### config.mk
export PLATFORM = asap7
export DESIGN_NAME = register_file
export DESIGN_NICKNAME = d
export VERILOG_FILES = /design/src/rtl/register_file.sv
export SDC_FILE = /design/constraint.sdc
export NUM_CORES = 2
export LEC_CHECK = 0
export BUFFER_PORTS_ARGS = -buffer_cell BUFx3_ASAP7_75t_R
export CAP_MARGIN = 5
export CORE_UTILIZATION = 30
export CORNER = TC
export DETAILED_ROUTE_END_ITERATION = 10
export SLEW_MARGIN = 20
export SYNTH_ARGS = -nofsm -noshare
export SYNTH_HDL_FRONTEND = slang
export SYNTH_SLANG_ARGS = --single-unit
export TNS_END_PERCENT = 10
### constraint.sdc
# times in ps, capacitances in fF
create_clock -name clock -period 361 [get_ports clock]
set_clock_uncertainty 5 [all_clocks]
set_input_delay 0 -clock clock [delete_from_list [all_inputs] [get_ports clock]]
set_output_delay 0 -clock clock [all_outputs]
set_load 1 [all_outputs]
### src/rtl/register_file.sv
// register_file: 2R/1W register bank with a hard-wired zero register,
// a sequential clear sweep, and an optional write-to-read bypass.
//
// Ports: clock, reset_n (async, active-low); clear starts a sweep
//   (sampled only when idle); write/write_address/write_data form the
//   write port; read_address_n/read_data_n are combinational reads;
//   ready is high only when idle.
// Define REGFILE_BYPASS_EN to forward same-cycle writes to the reads.
module register_file #(
  parameter int DATA_WIDTH = 64,
  parameter int ADDR_WIDTH = 5,
  parameter int ZERO_REG   = 31
) (
  input  logic                  clock,
  input  logic                  reset_n,
  input  logic                  clear,
  input  logic                  write,
  input  logic [ADDR_WIDTH-1:0] write_address,
  input  logic [DATA_WIDTH-1:0] write_data,
  input  logic [ADDR_WIDTH-1:0] read_address_1,
  input  logic [ADDR_WIDTH-1:0] read_address_2,
  output logic [DATA_WIDTH-1:0] read_data_1,
  output logic [DATA_WIDTH-1:0] read_data_2,
  output logic                  ready
);

  localparam int DEPTH = 2 ** ADDR_WIDTH;
  localparam logic [ADDR_WIDTH-1:0] ZR =
    ADDR_WIDTH'(ZERO_REG);
  localparam logic [ADDR_WIDTH-1:0] LAST =
    ADDR_WIDTH'(DEPTH - 1);

  typedef enum logic {
    ST_CLEAR,
    ST_IDLE
  } state_t;

  state_t                state_q;
  state_t                state_d;
  logic [ADDR_WIDTH-1:0] clear_index_q;
  logic [ADDR_WIDTH-1:0] clear_index_d;

  logic [DATA_WIDTH-1:0] mem_q [DEPTH];

  logic                  mem_we;
  logic [ADDR_WIDTH-1:0] mem_wa;
  logic [DATA_WIDTH-1:0] mem_wd;

  // The sweep and the write port share the single RAM write port.
  always_comb begin
    state_d       = state_q;
    clear_index_d = clear_index_q;
    mem_we        = 1'b0;
    mem_wa        = write_address;
    mem_wd        = write_data;
    unique case (state_q)
      ST_CLEAR: begin
        mem_we        = 1'b1;
        mem_wa        = clear_index_q;
        mem_wd        = '0;
        clear_index_d = clear_index_q + 1'b1;
        if (clear_index_q == LAST) begin
          state_d = ST_IDLE;
        end
      end
      ST_IDLE: begin
        if (write && (write_address != ZR)) begin
          mem_we = 1'b1;
        end
        if (clear) begin
          state_d       = ST_CLEAR;
          clear_index_d = '0;
        end
      end
      default: begin
        state_d       = ST_CLEAR;
        clear_index_d = '0;
      end
    endcase
  end

  always_ff @(posedge clock or negedge reset_n) begin
    if (!reset_n) begin
      state_q       <= ST_CLEAR;
      clear_index_q <= '0;
    end else begin
      state_q       <= state_d;
      clear_index_q <= clear_index_d;
    end
  end

  // Storage is left unreset so it maps onto RAM.
  always_ff @(posedge clock) begin
    if (mem_we) begin
      mem_q[mem_wa] <= mem_wd;
    end
  end

  assign ready = (state_q == ST_IDLE);

`ifdef REGFILE_BYPASS_EN
  logic wr_live;
  assign wr_live = ready && write && (write_address != ZR);
`endif

  always_comb begin
    read_data_1 = '0;
    if (ready && (read_address_1 != ZR)) begin
      read_data_1 = mem_q[read_address_1];
    end
`ifdef REGFILE_BYPASS_EN
    if (wr_live && (write_address == read_address_1)) begin
      read_data_1 = write_data;
    end
`endif
  end

  always_comb begin
    read_data_2 = '0;
    if (ready && (read_address_2 != ZR)) begin
      read_data_2 = mem_q[read_address_2];
    end
`ifdef REGFILE_BYPASS_EN
    if (wr_live && (write_address == read_address_2)) begin
      read_data_2 = write_data;
    end
`endif
  end

endmodule
# After elaboration in Yosys (flattened, before gate mapping)
# Memories as Yosys holds them, arrays and structs flattened.
# Cells that the tools add are included.
[word_totals]
ff_bits = 6
ramBits = 2048
input_bits = 83
output_inout_bits = 129
word_cells = 26
memories = 1
[op_classes]
addsub = 1
eq_ne = 5
n_mux = 13
bitwise = 1
reduce_logical = 3
[mem_list]
columns = ["memory", "words", "width", "rd", "rd_clocked_by_memory_dff", "wr", "line", "rtl"]
rows = [
  ["mem_q", 32, 64, 2, 0, 1, "43", "logic [DATA_WIDTH-1:0] mem_q [DEPTH];"],
]
[op_table]
columns = ["cell", "count"]
rows = [
  ["$mux W64", 3],
  ["$ne A5 B5 Y1 const B", 3],
  ["$mux W5", 2],
  ["$pmux W5 S2", 1],
  ["$add A5 B1 Y5 const B", 1],
  ["$eq A5 B5 Y1 const B", 1],
  ["$mux W1", 5],
  ["$pmux W1 S2", 2],
  ["$logic_and A1 B1 Y1", 3],
  ["$ne A2 B2 Y1 const B", 1],
  ["$not A1 Y1", 1],
]

# Longest topological paths before layout
[logic_depth]
word_depth = 6
depth_mapped = 9
mapped_depth_nobuf = 5

# Least setup slack after synthesis
# Ideal clock, no wire load.
[synth_path]
kind = "register -> register"
startpoint = "register state_q, in the netlist ready"
endpoint = "memory mem_q[30][43]"
setup_time_ps = 21.6
arrival_ps = 303.7
required_time_ps = 334.4
path_slack_ps = 30.7
path_stages_with_launch = 10
path_buffers = 5
synth_period_minus_slack_ps = 330.3
path_cell_list = "DFFASRHQNx1 -> BUFx6f -> BUFx6f -> OR3x1 -> AO221x1 -> BUFx3 -> BUFx3 -> BUFx3 -> OR3x1 -> OAI21x1"
[synth_via]
elab_chain_cells = 4
elab_cells_between_ends = 6
classes_between = "5 x mux; 1 x bitwise"
[synth_rtl]
columns = ["element", "line", "rtl"]
rows = [
  ["start: declaration", "38", "state_t state_q;"],
  ["start signal: assignment", "87", "state_q <= state_d;"],
  ["$not A1 Y1", "--", ""],
  ["$pmux W1 S2", "56", "unique case (state_q)"],
  ["$mux W1", "94", "if (mem_we) begin"],
  ["$mux W1 (implied by the code)", "95", "mem_q[mem_wa] <= mem_wd;"],
  ["end: declaration", "43", ""],
]
# Parallel ways exist; a longest one is shown, timed or not.

# Final worst setup path
[layout_path]
startpoint = "input read_address_2[1]"
endpoint = "output read_data_2[38]"
[layout_via]
elab_chain_cells = 3
elab_cells_between_ends = 4
classes_between = "1 x eq/ne; 1 x mux; 1 x reduce/logical; 1 x memory"
[layout_rtl]
columns = ["element", "line", "rtl"]
rows = [
  ["start: declaration", "21", "input logic [ADDR_WIDTH-1:0] read_address_2,"],
  ["parallel branches: the longest is 2 deep, another holds $mem_v2 Z32 W64", "--", ""],
  ["$mux W64 *", "120", "if (ready && (read_address_2 != ZR)) begin"],
  ["end: declaration", "23", "output logic [DATA_WIDTH-1:0] read_data_2,"],
]
# Every way passes the cells marked *.

==> flow_metrics.tcl <==
set metrics [dict create \
    insertion_delay_ps 135 \
    first_pass_iters 6 \
    powerDensity_nw_per_um2 18900 \
    synthCells 14523 \
    whs_path_depth 10 \
    finalNetCount 14876 \
    final-hold-violation-count 0 \
    drcViolationCount 0 \
    synth_area_leader_cell "DFFHQNx1" \
    die_w_um 79.1 \
    dpl.hpwl_um 41800 \
    gp_congestion 0.596 \
    overflow 0 \
    setup_slack_ps -85.1 \
    cp_common_cell "BUFx24" \
    crit_chain "BUFx10 > INVx4 > AND2x2 > BUFx24 > BUFx24 > AO221x1 > AO21x1 > AO22x2 > BUFx3" \
    ff2ff_path_depth 12 \
    maxCapViolCount 0 \
    fin_cells 15891 \
    drt_first_iter_violations 4153 \
    final_common_cell "AO21x1" \
    switching_share 0.378 \
    seq_power_share 0.383 \
    status "finished with violations" \
    critical_path_depth 9 \
    critical_path.max_fanout 108 \
    synth.area.top_cells "DFFHQNx1 34%, AO21x1 10%, AOI21x1 8.4%" \
    period_share 1.24 \
    root_buffer "BUFx16f" \
    crit_buf_inv 5 \
    yosys.area.top_type_share 0.335 \
    cp_slowest_stage_delay_ps 79 \
    p_sw_mw 14.1 \
    async_flop_share 0.00292 \
    maxSlewHeadroom -0.00673 \
    viasPerCell 9.43 \
    cts.path.max_buffers 4 \
    yosysSeqAreaShare 0.336 \
    violations "max-slew violations, negative setup slack" \
    synth_cell_types 34 \
    ant_nets 0 \
    p_leak_nw 1900 \
    yosys_warnings 1 \
    die_area_um2 6250 \
    dpl.cell_count 15060 \
    port_buffers 211 \
    path_delay_family "buffers and inverters" \
    p_clk_frac 0.180 \
    ys_ff_latch 2054 \
    std_cell_rows 285 \
    end_kind "primary output" \
    peakVddDrop_v 0.0119 \
    grt_pass1_wl_um 87400 \
    layout_common_cells "2050 x AO21x1, 2048 x DFFHQNx1, 1283 x AOI21x1, 898 x OA21x2, 821 x NAND2x1" \
    routed-via-count 149834 \
    worstPathRequired_ps 356 \
    cts.sinks 2054 \
    fin_crit_ps 446 \
    dieHeight_um 79.1 \
    dpl_worst_slack_ps -7.61 \
    synth_ff_type "DFFHQNx1" \
    cp_data_arrival_time_ps 441 \
    seqCellArea_um2 599 \
    grt_max_degree 109 \
    drive_gt1_frac 0.296 \
    drt_wl_total_um 65200 \
    synth_area_per_cell_um2 0.123 \
    power_mw 37.2 \
    cts_made_buffers 119 \
    path_class "in -> out" \
    n_antenna_cell 0 \
    cp_slowest_cell "AO221x1" \
    core_region_area_um2 5930 \
    power.share.combinational 0.436 \
    grt_usage 0.117 \
    multi_input_area_um2 1040 \
    setup_viol 2049 \
    synth_area_um2 1780 \
    cts_tree "built" \
    initial_core_util 0.301 \
    syn2layout_area_growth_pct 10.7 \
    cts_max_level 3 \
    pin_count 212 \
    fillers 26745 \
    rsz0062_at_grt "yes" \
    path_clk_slew_ps 19 \
    tightest_slew_ps 322 \
    internal_power_mw 23.1 \
    hp-class "in -> reg" \
    wire_per_inst_um 4.10 \
    first_global_vias 123330 \
    slew_viol_final 6 \
    startpoint_type "primary input" \
    max_freq_mhz 2240 \
]
[synthesized netlist by cell type, types with 2 or more instances]
| library cell | n |
|---|---|
| NAND2x2 | 7 |
| AOI21x1 | 1283 |
| OA211x2 | 258 |
| AO221x1 | 515 |
| OAI21x1 | 452 |
| AND5x1 | 2 |
| NAND3x1 | 3 |
| BUFx2 | 1515 |
| OR4x1 | 2 |
| OR3x1 | 466 |
| AO21x1 | 2052 |
| AND3x1 | 710 |
| OR2x2 | 259 |
| AO32x1 | 4 |
| BUFx6f | 10 |
| BUFx4f | 6 |
| DFFASRHQNx1 | 6 |
| AND2x2 | 775 |
| NOR2x1 | 716 |
| BUFx3 | 121 |
| DFFHQNx1 | 2048 |
| AOI211x1 | 256 |
| NAND2x1 | 844 |
| XNOR2x2 | 2 |
| NOR2x2 | 7 |
| AND4x1 | 580 |
| OA21x2 | 898 |
| AO22x1 | 129 |
| INVx1 | 592 |
[final timing paths]
path / startpoint / end / slack, ps
setup / recovery: read_address_2[1] / read_data_2[38] / -85
hold / removal: write_data[20] / mem_q[5][20] / 18
setup reg to reg: ready / mem_q[22][37] / -60
hold reg to reg: mem_q[20][62] / mem_q[20][62] / 47
min in group asynchronous: reset_n / clear_index_q[4] / 42
max in group asynchronous: reset_n / clear_index_q[3] / 280
[stage by stage]
| step | setup TNS, ps | utilization | instance area (um2) | hold WS [ps] |
|---|---|---|---|---|
| 2_1_floorplan | 0 | - | 1780 | -26.2 |
| 3_3_place_gp | -88.3 | 0.309 | 1830 | -3.01 |
| 3_5_place_dp | -97.3 | 0.309 | 1830 | -3.07 |
| 4_1_cts | -18194 | 0.328 | 1940 | 0.827 |
| 5_1_grt | -84931 | 0.333 | 1970 | 13.5 |
| 6_report | -68139 | 0.333 | 1970 | 18.0 |
[area by class of cell]
class	instances	area share
tie	6	0.000133
clock buffer	186	0.0328
sequential	2054	0.304
inverter	593	0.0133
tap	1000	0.0148
multi-input combinational	10224	0.527
clock inverter	33	0.00242
timing repair buffer	1795	0.106
[power by group through the flow]
stage | clock network (mW) | registers, mW | logic, mW
4_1_cts | 6.70 | 14.3 | 15.3
3_5_place_dp | 0 | 14.5 | 15.0
6_report | 6.72 | 14.3 | 16.2
3_3_place_gp | 0 | 14.5 | 14.9
5_1_grt | 6.89 | 14.4 | 16.7
2_1_floorplan | 0 | 14.2 | 11.7
[sequential cells by signal (all words and copies together), names as in the netlist]
register and flops:
mem_q 2048, clear_index_q 5, ready 1
[what timing repair did]
item | 4_1_cts | 5_1_grt
hold buffers | 461 | 0
setup buffers | 7 | 92
pin swaps | 125 | 69
hold endpoints to repair | 1996 | 0
gates resized for setup | 284 | 242
gates cloned | 9 | 42
setup endpoints to repair | 302 | 2056
[logic make-up after synthesis]
kind of cell / Yosys count / share of synthesized area
other: 1 / 0.0000245
AND/OR/NAND/NOR: 4371 / 0.220
AO/OA/AOI/OAI: 5850 / 0.360
flip-flops: 2054 / 0.336
buffers and inverters: 2245 / 0.0837
XOR/XNOR: 2 / 0.000180
[tightest hold or removal path: cells and delay by family]
kind	cells	cell delay, ps
AOI/OAI and AO/OA	1	8
and+or+nand+nor	2	32
buffers and inverters	7	116
[routing by layer]
layer | part of all wire | GRT usage | routed length, um | vias to the layer above
M3 | 0.49 | 0.243 | 31700 | 12515
M5 | 0.028 | 0.0196 | 1810 | 31
M4 | 0.14 | 0.0346 | 9150 | 1072
M6 | 0.00043 | 0.0000296 | 28 | 2
M2 | 0.34 | 0.270 | 22500 | 84378
M7 | 0.000092 | 0.000158 | 6 | -
M1 | - | - | - | 51836
No activity file was read; power rests on OpenSTA's default activity.
